This design was run with a modified .lib file in place of the original IHP SG13G2 PDK's. Gate delays, capacitances and power were changed (see the excerpt below), so these are not the results of the original IHP SG13G2. The PDK's .lef, .gds and wire RC files are unchanged.

`config.mk`:
```
export PLATFORM = ihp-sg13g2
export DESIGN_NAME = reg_file
export DESIGN_NICKNAME = d
export VERILOG_FILES = /design/src/rtl/reg_file_pkg.sv /design/src/rtl/reg_file_read_port.sv /design/src/rtl/reg_file.sv
export SDC_FILE = /design/constraint.sdc
export NUM_CORES = 2
export LEC_CHECK = 0
export BUFFER_PORTS_ARGS = -buffer_cell sg13g2_buf_2
export CORE_AREA = 18 18 587 420
export CTS_CLUSTER_SIZE = 8
export DETAILED_ROUTE_END_ITERATION = 6
export DIE_AREA = 0 0 605 438
export LIB_FILES = /design/modified/sg13g2_stdcell_typ_1p20V_25C.lib
export SLEW_MARGIN = 20
export SYNTH_ARGS = -nofsm -noshare
export SYNTH_HDL_FRONTEND = slang
export SYNTH_SLANG_ARGS = --single-unit
```
`constraint.sdc`:
```
create_clock -name CLK -period 1.02 [get_ports CLK]
set_clock_uncertainty 0.05 [all_clocks]
set_input_delay 0.102 -clock CLK [delete_from_list [all_inputs] [get_ports CLK]]
set_output_delay 0.102 -clock CLK [all_outputs]
set_load 0.02 [all_outputs]
```
`src/rtl/reg_file_pkg.sv`:
```
// Shared geometry constants for the RV32IM integer register file.
package reg_file_pkg;

  localparam int RF_DATA_WIDTH = 32;
  localparam int RF_ADDR_WIDTH = 5;
  localparam int RF_NUM_REGS   = 2 ** RF_ADDR_WIDTH;
  localparam int RF_X0_IDX     = 0;

endpackage : reg_file_pkg

```
`src/rtl/reg_file_read_port.sv`:
```
// One combinational read port: NUM_REGS:1 mux over the register contents, x0 forced to zero.
module reg_file_read_port
  import reg_file_pkg::*;
#(
  parameter int DATA_WIDTH = RF_DATA_WIDTH,
  parameter int ADDR_WIDTH = RF_ADDR_WIDTH
) (
  input  logic [2**ADDR_WIDTH-1:0][DATA_WIDTH-1:0] regs,
  input  logic [ADDR_WIDTH-1:0]                    addr,
  output logic [DATA_WIDTH-1:0]                    data
);

  always_comb begin
    data = regs[addr];
    if (addr == ADDR_WIDTH'(RF_X0_IDX)) begin
      data = '0;
    end
  end

endmodule : reg_file_read_port

```
`src/rtl/reg_file.sv`:
```
// Integer register file: 32 x DATA_WIDTH, two combinational read ports, one clocked write port.
module reg_file
  import reg_file_pkg::*;
#(
  parameter int DATA_WIDTH = RF_DATA_WIDTH,
  parameter int ADDR_WIDTH = RF_ADDR_WIDTH
) (
  input  logic [DATA_WIDTH-1:0] WRITE_DATA,
  output logic [DATA_WIDTH-1:0] DATA1,
  output logic [DATA_WIDTH-1:0] DATA2,
  input  logic [ADDR_WIDTH-1:0] WRITE_ADDRESS,
  input  logic [ADDR_WIDTH-1:0] ADDRESS1,
  input  logic [ADDR_WIDTH-1:0] ADDRESS2,
  input  logic                  WRITE_ENABLE,
  input  logic                  CLK,
  input  logic                  RESET
);

  localparam int NUM_REGS = 2 ** ADDR_WIDTH;

  logic [NUM_REGS-1:0][DATA_WIDTH-1:0] regs;
  logic [NUM_REGS-1:0]                 wr_sel;

  // One-hot write decode; x0 is never selected so writes to it are dropped.
  always_comb begin
    wr_sel = '0;
    if (WRITE_ENABLE && (WRITE_ADDRESS != ADDR_WIDTH'(RF_X0_IDX))) begin
      wr_sel[WRITE_ADDRESS] = 1'b1;
    end
  end

  for (genvar gi = 0; gi < NUM_REGS; gi++) begin : g_reg
    if (gi == RF_X0_IDX) begin : g_zero
      assign regs[gi] = '0;
    end else begin : g_store
      logic [DATA_WIDTH-1:0] q_reg;

      always_ff @(posedge CLK or negedge RESET) begin
        if (!RESET) begin
          q_reg <= '0;
        end else if (wr_sel[gi]) begin
          q_reg <= WRITE_DATA;
        end
      end

      assign regs[gi] = q_reg;
    end
  end

  reg_file_read_port #(
    .DATA_WIDTH (DATA_WIDTH),
    .ADDR_WIDTH (ADDR_WIDTH)
  ) u_read_port1 (
    .regs (regs),
    .addr (ADDRESS1),
    .data (DATA1)
  );

  reg_file_read_port #(
    .DATA_WIDTH (DATA_WIDTH),
    .ADDR_WIDTH (ADDR_WIDTH)
  ) u_read_port2 (
    .regs (regs),
    .addr (ADDRESS2),
    .data (DATA2)
  );

endmodule : reg_file

```
`ihp-sg13g2_excerpts/config.mk`:
```
# From ihp-sg13g2/config.mk (excerpt)
# A value set with ?= is a default, which the design's own settings replace.
export DONT_USE_CELLS += \
sg13g2_lgcp_1 \
sg13g2_sighold \
sg13g2_slgcp_1 \
sg13g2_dfrbp_2
export CORE_MARGIN ?= 17.5
export PLACE_DENSITY ?= 0.65
export MIN_ROUTING_LAYER    ?= Metal2
export MAX_ROUTING_LAYER    ?= Metal5
```
`ihp-sg13g2_excerpts/tech.lef`:
```
# From ihp-sg13g2/lef/sg13g2_tech.lef (excerpt)
LAYER Metal1
  TYPE ROUTING ;
  DIRECTION HORIZONTAL ;
  PITCH 0.42 ;
  WIDTH 0.16 ;
END Metal1
LAYER Metal2
  TYPE ROUTING ;
  DIRECTION VERTICAL ;
  PITCH 0.48 ;
  WIDTH 0.20 ;
END Metal2
LAYER Metal3
  TYPE ROUTING ;
  DIRECTION HORIZONTAL ;
  PITCH 0.42 ;
  WIDTH 0.20 ;
END Metal3
LAYER Metal4
  TYPE ROUTING ;
  DIRECTION VERTICAL ;
  PITCH 0.48 ;
  WIDTH 0.20 ;
END Metal4
LAYER Metal5
  TYPE ROUTING ;
  DIRECTION HORIZONTAL ;
  PITCH 0.42 ;
  WIDTH 0.20 ;
END Metal5
# From ihp-sg13g2/lef/sg13g2_stdcell.lef (excerpt)
SITE CoreSite
  CLASS CORE ;
  SIZE 0.48 BY 3.78 ;
END CoreSite
```
`ihp-sg13g2_excerpts/setRC.tcl`:
```
# From ihp-sg13g2/setRC.tcl (excerpt)
# kohm/um and pF/um, for estimates until the routed wires are extracted.
set_layer_rc -layer Metal2 -resistance 2.53519E-03 -capacitance 1.69121E-04
set_layer_rc -layer Metal3 -resistance 1.54329E-03 -capacitance 1.82832E-04
set_layer_rc -layer Metal4 -resistance 6.31424E-04 -capacitance 1.66454E-04
set_layer_rc -layer Metal5 -resistance 6.84051E-04 -capacitance 8.57431E-05
set_wire_rc -signal -resistance 2.07259E-03 -capacitance 1.73072E-04
set_wire_rc -clock -resistance 2.48603E-03 -capacitance 1.44812E-04
```
`ihp-sg13g2_excerpts/modified/cells.lib`:
```
/* modified .lib: these are not the original PDK's values */
/* An excerpt, not the whole library; the values are the modified ones that the flow read. Cells:
   for some kinds of gate, the type with the most total area after synthesis. Some cells of the
   worst setup path after layout are included. Delay tables are given for some arcs of that path,
   cut to the rows and columns near its slews and loads. Of an arc's conditions, only those that set
   its delay on the path are kept. The other tables are samples, cut to their first index points.
   Other cells, attributes and tables are omitted. */
/* /design/modified/sg13g2_stdcell_typ_1p20V_25C.lib (modified) */
library (sg13g2_stdcell_typ_1p20V_25C) {
  delay_model : table_lookup;
  capacitive_load_unit (1,pf);
  leakage_power_unit : "1pW";
  time_unit : "1ns";
  voltage_unit : "1V";
  input_threshold_pct_fall : 50;
  input_threshold_pct_rise : 50;
  nom_voltage : 1.2;
  output_threshold_pct_fall : 50;
  output_threshold_pct_rise : 50;
  slew_lower_threshold_pct_fall : 20;
  slew_lower_threshold_pct_rise : 20;
  slew_upper_threshold_pct_fall : 80;
  slew_upper_threshold_pct_rise : 80;
  power_lut_template (POWER_7x7ds1) {
    variable_1 : input_transition_time;
    variable_2 : total_output_net_capacitance;
  }
  lu_table_template (TIMING_DELAY_7x7ds1) {
    variable_1 : input_net_transition;
    variable_2 : total_output_net_capacitance;
  }
  power_lut_template (passive_POWER_7x1ds1) {
    variable_1 : input_transition_time;
  }
  cell (sg13g2_a22oi_1) {
    area : 10.8486;
    cell_leakage_power : 106.926;
    pin (Y) {
      direction : "output";
      function : "!((A1*A2)+(B1*B2))";
      timing () {
        related_pin : "A1";
        timing_sense : negative_unate;
        timing_type : combinational;
        cell_rise (TIMING_DELAY_7x7ds1) {
          index_1 ("0.0186, 0.0966, 0.174");
          index_2 ("0.001, 0.0234, 0.039");
          values ( \
            "0.0264969, 0.0909195, 0.135113", \
            "0.0401937, 0.107239, 0.151616", \
            "0.0483387, 0.120824, 0.165597" \
          );
        }
      }
    }
    pin (A1) {
      direction : "input";
      capacitance : 0.00387951;
    }
    pin (A2) {
      direction : "input";
      capacitance : 0.00386961;
    }
    pin (B1) {
      direction : "input";
      capacitance : 0.00379734;
    }
    pin (B2) {
      direction : "input";
      capacitance : 0.00376924;
    }
  }
  cell (sg13g2_and2_1) {
    area : 9.072;
    cell_leakage_power : 133.482;
    pin (X) {
      direction : "output";
      function : "(A*B)";
      timing () {
        related_pin : "A";
        timing_sense : positive_unate;
        timing_type : combinational;
        cell_rise (TIMING_DELAY_7x7ds1) {
          index_1 ("0.0186, 0.0966");
          index_2 ("0.001, 0.0234");
          values ( \
            "0.0464082, 0.0945574", \
            "0.068941, 0.117772" \
          );
        }
      }
    }
    pin (A) {
      direction : "input";
      capacitance : 0.00266969;
    }
    pin (B) {
      direction : "input";
      capacitance : 0.00266293;
    }
  }
  cell (sg13g2_buf_2) {
    area : 9.072;
    pin (X) {
      direction : "output";
      function : "A";
      timing () {
        related_pin : "A";
        timing_sense : positive_unate;
        timing_type : combinational;
        cell_rise (TIMING_DELAY_7x7ds1) {
          index_1 ("0.174, 0.3294");
          index_2 ("0.001, 0.0468");
          values ( \
            "0.0612212, 0.0990231", \
            "0.0794518, 0.119453" \
          );
        }
      }
    }
    pin (A) {
      direction : "input";
      capacitance : 0.00322169;
    }
  }
  cell (sg13g2_buf_8) {
    area : 23.5872;
    cell_leakage_power : 699.617;
    pin (X) {
      direction : "output";
      function : "A";
      timing () {
        related_pin : "A";
        timing_sense : positive_unate;
        timing_type : combinational;
        cell_rise (TIMING_DELAY_7x7ds1) {
          index_1 ("0.0186, 0.0966");
          index_2 ("0.001, 0.1872");
          values ( \
            "0.0290526, 0.0669297", \
            "0.0487128, 0.0872014" \
          );
        }
      }
      internal_power () {
        related_pin : "A";
        rise_power (POWER_7x7ds1) {
          index_1 ("0.0186, 0.0966, 0.174");
          index_2 ("0.001, 0.1872");
          values ( \
            "0.0405966, 0.0452396", \
            "0.0397969, 0.0430097", \
            "0.0402966, 0.0423372" \
          );
        }
      }
    }
    pin (A) {
      direction : "input";
      capacitance : 0.0105359;
    }
  }
  cell (sg13g2_dfrbpq_1) {
    area : 48.9888;
    cell_leakage_power : 382.887;
    pin (Q) {
      direction : "output";
      function : "IQ";
    }
    pin (CLK) {
      direction : "input";
      capacitance : 0.00249271;
      internal_power () {
        rise_power (passive_POWER_7x1ds1) {
          index_1 ("0.0186, 0.0966, 0.174");
          values ( \
            "0.00961072, 0.00927463, 0.0092976" \
          );
        }
      }
    }
    pin (D) {
      direction : "input";
      capacitance : 0.00127766;
    }
    pin (RESET_B) {
      direction : "input";
      capacitance : 0.00457799;
    }
    ff (IQ,IQN) {
      clear : "RESET_B'";
      clocked_on : "CLK";
      next_state : "D";
    }
  }
  cell (sg13g2_dfrbpq_2) {
    area : 50.8032;
    pin (Q) {
      direction : "output";
      function : "IQ";
      timing () {
        related_pin : "CLK";
        timing_sense : non_unate;
        timing_type : rising_edge;
        cell_rise (TIMING_DELAY_7x7ds1) {
          index_1 ("0.0186, 0.0966");
          index_2 ("0.001, 0.0468");
          values ( \
            "0.132308, 0.189004", \
            "0.161972, 0.21866" \
          );
        }
      }
    }
    pin (CLK) {
      direction : "input";
      capacitance : 0.00250115;
    }
    pin (D) {
      direction : "input";
      capacitance : 0.00128095;
    }
    pin (RESET_B) {
      direction : "input";
      capacitance : 0.00461765;
    }
    ff (IQ,IQN) {
      clear : "RESET_B'";
      clocked_on : "CLK";
      next_state : "D";
    }
  }
  cell (sg13g2_inv_1) {
    area : 5.4432;
    cell_leakage_power : 53.5527;
    pin (Y) {
      direction : "output";
      function : "!(A)";
      timing () {
        related_pin : "A";
        timing_sense : negative_unate;
        timing_type : combinational;
        cell_rise (TIMING_DELAY_7x7ds1) {
          index_1 ("0.0186, 0.0966, 0.174");
          index_2 ("0.001, 0.0234");
          values ( \
            "0.0189195, 0.0781051", \
            "0.0366467, 0.117189", \
            "0.0455026, 0.148148" \
          );
        }
      }
    }
    pin (A) {
      direction : "input";
      capacitance : 0.00278143;
    }
  }
  cell (sg13g2_mux2_1) {
    area : 18.144;
    cell_leakage_power : 155.194;
    pin (X) {
      direction : "output";
      function : "(!S*A0)+(S*A1)";
      internal_power () {
        related_pin : "S";
        rise_power (POWER_7x7ds1) {
          index_1 ("0.0186, 0.0966, 0.174");
          index_2 ("0.001, 0.0234");
          values ( \
            "0.00608144, 0.00633644", \
            "0.00602024, 0.00626231", \
            "0.00599933, 0.00619397" \
          );
        }
      }
    }
    pin (A0) {
      direction : "input";
      capacitance : 0.00364252;
    }
    pin (A1) {
      direction : "input";
      capacitance : 0.00377884;
    }
    pin (S) {
      direction : "input";
      capacitance : 0.00661591;
    }
  }
  cell (sg13g2_mux4_1) {
    area : 38.1024;
    pin (X) {
      direction : "output";
      function : "(A0*(!S0*!S1))+(A1*(S0*!S1))+(A2*(!S0*S1))+(A3*(S0*S1))";
      timing () {
        related_pin : "A1";
        timing_sense : positive_unate;
        timing_type : combinational;
        cell_rise (TIMING_DELAY_7x7ds1) {
          index_1 ("0.0186, 0.0966");
          index_2 ("0.001, 0.0234");
          values ( \
            "0.0825319, 0.131708", \
            "0.104513, 0.153862" \
          );
        }
      }
    }
    pin (A0) {
      direction : "input";
      capacitance : 0.00364494;
    }
    pin (A1) {
      direction : "input";
      capacitance : 0.00361526;
    }
    pin (A2) {
      direction : "input";
      capacitance : 0.00364318;
    }
    pin (A3) {
      direction : "input";
      capacitance : 0.00372408;
    }
    pin (S0) {
      direction : "input";
      capacitance : 0.0108059;
    }
    pin (S1) {
      direction : "input";
      capacitance : 0.00657365;
    }
  }
  cell (sg13g2_nand2_1) {
    area : 7.2576;
    cell_leakage_power : 70.6837;
    pin (Y) {
      direction : "output";
      function : "!(A*B)";
    }
    pin (A) {
      direction : "input";
      capacitance : 0.0026262;
    }
    pin (B) {
      direction : "input";
      capacitance : 0.00271009;
    }
  }
  cell (sg13g2_nand2b_1) {
    area : 9.072;
    pin (Y) {
      direction : "output";
      function : "!(!A_N*B)";
      timing () {
        related_pin : "B";
        timing_sense : negative_unate;
        timing_type : combinational;
        cell_fall (TIMING_DELAY_7x7ds1) {
          index_1 ("0.0186, 0.0966");
          index_2 ("0.001, 0.0234");
          values ( \
            "0.0291487, 0.10203", \
            "0.0471002, 0.129334" \
          );
        }
      }
    }
    pin (A_N) {
      direction : "input";
      capacitance : 0.00204038;
    }
    pin (B) {
      direction : "input";
      capacitance : 0.00275309;
    }
  }
  cell (sg13g2_nor2_1) {
    area : 7.2576;
    cell_leakage_power : 65.5096;
    pin (Y) {
      direction : "output";
      function : "!(A+B)";
      timing () {
        related_pin : "A";
        timing_sense : negative_unate;
        timing_type : combinational;
        cell_rise (TIMING_DELAY_7x7ds1) {
          index_1 ("0.0186, 0.0966");
          index_2 ("0.001, 0.0234, 0.039");
          values ( \
            "0.0234908, 0.0968335, 0.14711", \
            "0.0367419, 0.114262, 0.164708" \
          );
        }
      }
    }
    pin (A) {
      direction : "input";
      capacitance : 0.0040441;
    }
    pin (B) {
      direction : "input";
      capacitance : 0.00388235;
    }
  }
  cell (sg13g2_o21ai_1) {
    area : 9.072;
    cell_leakage_power : 146.902;
    pin (Y) {
      direction : "output";
      function : "!((A1+A2)*B1)";
      timing () {
        related_pin : "A2";
        timing_sense : negative_unate;
        timing_type : combinational;
        cell_rise (TIMING_DELAY_7x7ds1) {
          index_1 ("0.0186, 0.0966");
          index_2 ("0.001, 0.0234, 0.039");
          values ( \
            "0.0462022, 0.170928, 0.255751", \
            "0.0694389, 0.199074, 0.284176" \
          );
        }
      }
      timing () {
        related_pin : "B1";
        timing_sense : negative_unate;
        timing_type : combinational;
        when : "(!A1 * A2)";
        cell_fall (TIMING_DELAY_7x7ds1) {
          index_1 ("0.0186, 0.0966");
          index_2 ("0.001, 0.0234, 0.039");
          values ( \
            "0.0241207, 0.0990826, 0.149851", \
            "0.0405418, 0.130275, 0.181807" \
          );
        }
      }
    }
    pin (A1) {
      direction : "input";
      capacitance : 0.00431558;
    }
    pin (A2) {
      direction : "input";
      capacitance : 0.00427597;
    }
    pin (B1) {
      direction : "input";
      capacitance : 0.00410833;
    }
  }
  cell (sg13g2_or2_1) {
    area : 9.072;
    cell_leakage_power : 112.597;
    pin (X) {
      direction : "output";
      function : "(A+B)";
      timing () {
        related_pin : "A";
        timing_sense : positive_unate;
        timing_type : combinational;
        cell_rise (TIMING_DELAY_7x7ds1) {
          index_1 ("0.0186, 0.0966");
          index_2 ("0.001, 0.0234, 0.039");
          values ( \
            "0.0394567, 0.0856387, 0.116042", \
            "0.0654713, 0.11202, 0.14246" \
          );
        }
      }
    }
    pin (A) {
      direction : "input";
      capacitance : 0.00266625;
    }
    pin (B) {
      direction : "input";
      capacitance : 0.00248089;
    }
  }
}
```
The following results are with the modified .lib, not the original.
Yosys cells after proc, flatten, opt, wreduce, memory -nomap -nowiden
Cells that the tools add are included.
W data, S select, Z words.
- register bits after elaboration: 992
- bits in latches: 0
- RAM bits: 0
- ROM bits: 0
- output and inout port bits: 64
- word-level logic and storage cells: 49
- memories kept: 0
- $add $sub $neg: 0
- multipliers: 0
- divide/modulo/power cells: 0
- magnitude comparators: 4
- equality and inequality tests: 0
- shift operators: 0
- mux-type cells: 9
- bitwise logic cells: 0
- reductions and logical operators: 5
- operator list (cell ; number):
    $bmux W32 S5 ; 2
    $mux W32 ; 5
    $lt A5 B6 Y1 const B ; 3
    $logic_not A5 Y1 ; 2
    $demux W1 S5 ; 1
    $ge A5 B1 Y1 const B ; 1
    $reduce_bool A5 Y1 ; 1
    $logic_and A1 B1 Y1 ; 2
    $mux W1 ; 1

Depth between registers and ports, before layout
- word-level depth: 5
- depth in mapped cells: 9

Hierarchy
A second synthesis with hierarchy kept.
- cell total of the unflattened synthesis: 4185
- area total of the unflattened synthesis: 103795.2 um2
- by module, submodules not included (module ; times used ; cells each ; area an instance (um2)):
    reg_file ; 1 ; 2299 ; 71844.8
    reg_file_read_port ; 2 ; 943 ; 15975.2

Least setup slack after synthesis
OpenSTA, ideal clock, no wires.
- path kind: input to output
- from: input ADDRESS2[0]
- to: output DATA2[31]
- data arrival time: 0.630 ns
- data required time: 0.868 ns
- setup slack: 0.238 ns
- stages on the path: 6
- buffers on the path: 3
- cells stage by stage: buf_2 buf_8 buf_4 mux4_1 mux4_1 mux2_1
- longest elaborated chain between the ends: 3
- elaborated cells between the ends (all ways): 4
- classes of those cells: mux (3); reduce/logical (1)
- ends and longest elaborated chain (what ; line ; text):
    from (decl) ; reg_file.sv:13 ; input logic [ADDR_WIDTH-1:0] ADDRESS2,
    $bmux W32 S5 ; reg_file_read_port.sv:14 ; data = regs[addr];
    $mux W32 (not written as such) ; reg_file_read_port.sv:14 ;
    $mux W32 (*) ; reg_file_read_port.sv:15 ; if (addr == ADDR_WIDTH'(RF_X0_IDX)) begin
    to (decl) ; reg_file.sv:10 ; output logic [DATA_WIDTH-1:0] DATA2,
Every way passes the cells marked *; elsewhere a longest branch is shown, timed or not. The select of a mux whose other input is x is not followed.

Worst setup path in the final report
- from: register g_reg[17].g_store.q_reg[30]
- to: output DATA2[30]
- longest elaborated chain between the ends: 3
- ends and longest elaborated chain (what ; line ; text):
    from (decl) ; reg_file.sv:36 ; logic [DATA_WIDTH-1:0] q_reg;
    from (signal assigned) ; reg_file.sv:40 ; q_reg <= '0;
    from (signal assigned) ; reg_file.sv:42 ; q_reg <= WRITE_DATA;
    $bmux W32 S5 ; reg_file_read_port.sv:14 ;
    $mux W32 (not written as such) ; reg_file_read_port.sv:14 ;
    $mux W32 ; reg_file_read_port.sv:15 ;
Every way passes these cells. The select of a mux whose other input is x is not followed.

Use of the excerpt's cells after synthesis
- instances and area (library cell ; number ; area of all instances (um2)):
    dfrbpq_1 ; 992 ; 48596.9
    mux2_1 ; 1162 ; 21083.3
    mux4_1 ; 470 ; 17908.1
    buf_8 ; 122 ; 2877.6
    a22oi_1 ; 103 ; 1117.4
    buf_2 ; 82 ; 743.9
    nand2_1 ; 101 ; 733.0
    nor2_1 ; 67 ; 486.3
    o21ai_1 ; 52 ; 471.7
    nand2b_1 ; 33 ; 299.4
    or2_1 ; 12 ; 108.9
    and2_1 ; 9 ; 81.6
    inv_1 ; 6 ; 32.7
    other types (16) ; 408 ; 4630.3
    total ; 3619 ; 99171.2

Cell delays on the worst setup path of the routed design
With extracted wires. A load is pins plus wire; the timer also models wire resistance, so a delay can differ from the table's value at that load.
- path kind: register to output
- clock arrival at the launching flip-flop: 0.2159 ns
- arcs (library cell ; arc ; transitions ; wire delay to the input (ns) ; slew at the input (ns) ; output load (pF) ; arc delay (ns) ; output arrival (ns)):
    dfrbpq_2 ; CLK->Q ; rise->rise ; 0.0000 ; 0.0120 ; 0.0167 ; 0.1492 ; 0.3650
    mux4_1 ; A1->X ; rise->rise ; 0.0001 ; 0.0369 ; 0.0056 ; 0.0979 ; 0.4630
    nand2b_1 ; B->Y ; rise->fall ; 0.0001 ; 0.0272 ; 0.0042 ; 0.0416 ; 0.5047
    nand3_1 ; B->Y ; fall->rise ; 0.0000 ; 0.0307 ; 0.0152 ; 0.0582 ; 0.5629
    o21ai_1 ; B1->Y ; rise->fall ; 0.0003 ; 0.0609 ; 0.0050 ; 0.0480 ; 0.6112
    o21ai_1 ; A2->Y ; fall->rise ; 0.0000 ; 0.0384 ; 0.0376 ; 0.2546 ; 0.8658
    buf_2 ; A->X ; rise->rise ; 0.0017 ; 0.3089 ; 0.0237 ; 0.0964 ; 0.9640
    buf_8 ; A->X ; rise->rise ; 0.0008 ; 0.0344 ; 0.0231 ; 0.0375 ; 1.0022
- data arrival time: 1.0025 ns
- data required time: 0.8680 ns
- setup slack: -0.1345 ns

The following results are with the modified .lib, not the original.
==> impl_results.md <==
- Drt via density: about 7.7
- Synth top area share: roughly half
- Ranking of synthesized cells by area: dfrbpq_1, mux2_1, mux4_1
- All-Layer GR Usage: between 10% and 20%
- Outcome: finished, violations left
- ANT cells: 0
- DRC errors left: 0
- Most common cell in the synthesized netlist: mux2_1
- DIE AREA: roughly 0.26 mm²
- Mean area per synthesized cell: 27.40 µm²
- Synthesized Nets: around 3700
- Final Util: 50.95%
- Clk slew on worst S/H paths: 0.01 ns
- Hpwl dp: roughly 190000 µm
- Wire length per cell: ~54 µm
- Peak Freq: between 0.8 and 0.9 GHz
- Post-route cell area: between 0.1 and 0.15 mm²
- Fin crit share: 113.2%
- Level count of the clock H-tree: 5
- Netlist cell types: 29
- Initial antenna violation count: 7
- Comb power frac: between 10% and 20%
- Final ANT Viol Nets: 0
- Fin worst setup slack: -0.1345 ns
- Largest net degree at the start of global routing: 17
- Maximum buffer depth of the clock tree: 4
- Num Clock Sinks: roughly 1000
- Clk root buf: buf_16
- Vias: between 30000 and 40000
- Slew @ Worst Pin: a little over 0.3 ns
- Max FO, Critical Path: 3
- Final GP Congestion: around 0.48
- Max-fanout violation count: 1
- Cell Rows: 106
- Leakage: between 6000 and 7000 nW
- Pint: a little over 0.09 W
- I/O pin cnt: approximately 110
- Final hold vios: 0
- Setup violations, final: 3
- CP endpoint kind: primary output
- Flop pwr share: between 50% and 60%
- Die H: roughly 440 µm
- DRT Pass-1 Iters: 5
- PwrDens: 1004 mW/mm²
- Drt first-iter violations: between 1500 and 2000
- Register area share after synthesis: about half
- Crit start category: flip-flop
- Mapped Cells: 3619
- Predominant post-synthesis flop cell: dfrbpq_1
- Crit path required time: about 0.87 ns
- Worst-skew pair later-pin latency: 0.22 ns
- Sw Pwr: between 0.02 and 0.03 W
- Vias in the first global route: just under 40000
- Core area: around 0.23 mm²
- Syn-to-layout area delta: 16.98%
- Fin nets: approximately 4700
- Max reg flops: roughly 990
- Share of cells above drive strength 1: about 27%
- First-pass GRT wire length: 348900 µm
- Worst path arrival time: 1.00 ns
- Clock power frac: between 30% and 40%
- Minimum clock period: 1.154 ns
- Max-slew headroom: ~88%
- Placed inst area: between 0.1 and 0.15 mm²
- Commonest cells in the netlist: mux2_1, dfrbpq_1, mux4_1
- Area leader, netlist: dfrbpq_1
- # Max-Cap Violations: 0
- Max Slew Vio Count: 0
- RSZ-0062 raised after global routing: true
- FF+latch count, synth: 992
- Initial Utilization: 43.55%
- TritonCTS clock tree: built
- Mapped Area: between 0.09 and 0.1 mm²
- Failing checks: fanout limit, setup timing
- Yosys warns: 1
- Port Buf Inserts: 113
- Grt ovf: 0
- Well Taps: 0
- Worst hold path class: input pin to flip-flop
- CTS buffer count: 173
- Switching share of power: 21.47%
- Die Wd: ~600 µm
- Max IR drop VDD: between 30 and 40 mV
- Routed WL: ~250000 µm
- CP Class: flip-flop to primary output
-- cell usage in the layout (no fill, tap or decap), drive strengths merged, types with 34 or more instances in the layout --
cell / n
a21oi: 34
a221oi: 57
a22oi: 103
buf: 1441
dfrbpq: 992
mux2: 1162
mux4: 470
nand2: 104
nor2: 67
o21ai: 52
-- power by group through the flow --
stage	registers [W]	logic, W	clock network, W
6_report	0.0597	0.0157	0.0411
5_1_grt	0.0602	0.0169	0.0425
4_1_cts	0.0594	0.0152	0.0410
3_5_place_dp	0.0593	0.0140	0
3_3_place_gp	0.0593	0.0138	0
2_1_floorplan	0.0578	0.00962	0
-- timing repair --
action                                  in CTS  in global routing
endpoints found under the setup margin      58                 61
pin swaps                                   78                 63
setup buffers                              119                 55
gates resized for setup                    391                118
hold buffers                                33                  0
endpoints found under the hold margin      382                  0
-- worst max-delay path, stage by stage, from the launching register on --
cell and delay, ns:
dfrbpq_2 0.15, mux4_1 0.10, nand2b_1 0.04, nand3_1 0.06, o21ai_1 0.05, o21ai_1 0.25
buf_2 0.10, buf_8 0.04
-- layer usage --
layer	wire [µm]	global-route usage [%]	part of all wire, %
Metal5	225	0.01258	0.090
Metal4	5019	0.09402	2.0
Metal3	126700	21.81	51
Metal2	117600	25.62	47
-- worst paths after layout --
kind | from | to | slack [ns] | depth (start not counted)
worst min register to register | g_reg[22].g_store.q_reg[25] | g_reg[22].g_store.q_reg[25] | 0.19 | 1
worst max register to register | g_reg[15].g_store.q_reg[15] | g_reg[15].g_store.q_reg[15] | 0.59 | 3
worst max-delay path | g_reg[17].g_store.q_reg[30] | DATA2[30] | -0.13 | 7
worst min-delay path | WRITE_ADDRESS[0] | g_reg[3].g_store.q_reg[3] | 0.12 | 4
min in group asynchronous | RESET | g_reg[3].g_store.q_reg[20] | 0.25 | 2
max in group asynchronous | RESET | g_reg[29].g_store.q_reg[21] | 0.29 | 7
-- final cells by class --
type	count	area (µm²)
fillers	11550	111700
flip-flops and latches	992	49240
multi-input cells	2156	44340
repair buffers	1297	14370
clock buffers	177	8029
inverters	7	39.92
-- logic make-up (layout without fill, tap and decap cells) --
family / Yosys count / count (layout) / share of synthesized area (%)
buffers and inverters: 471 / 1481 / 6.623
muxes: 1632 / 1632 / 39.32
and+or+nand+nor: 271 / 271 / 2.219
AOI/OAI and AO/OA: 253 / 253 / 2.837
DFF: 992 / 992 / 49.00
-- metrics by stage --
stage	hold WS [ns]	worst slack [ns]	instances	power (W)	TNS (ns)
4_1_cts	0.01926	-0.2245	4577	0.1157	-2.022
2_1_floorplan	0.1286	0.2378	3619	0.06737	0
3_3_place_gp	0.1848	-0.07678	4247	0.07311	-0.5290
6_report	0.1179	-0.1345	4629	0.1165	-0.1872
3_5_place_dp	0.1859	-0.1087	4251	0.07329	-1.149
5_1_grt	0.05658	-0.2265	4629	0.1196	-2.573
Power figures use the tool's default switching activity.
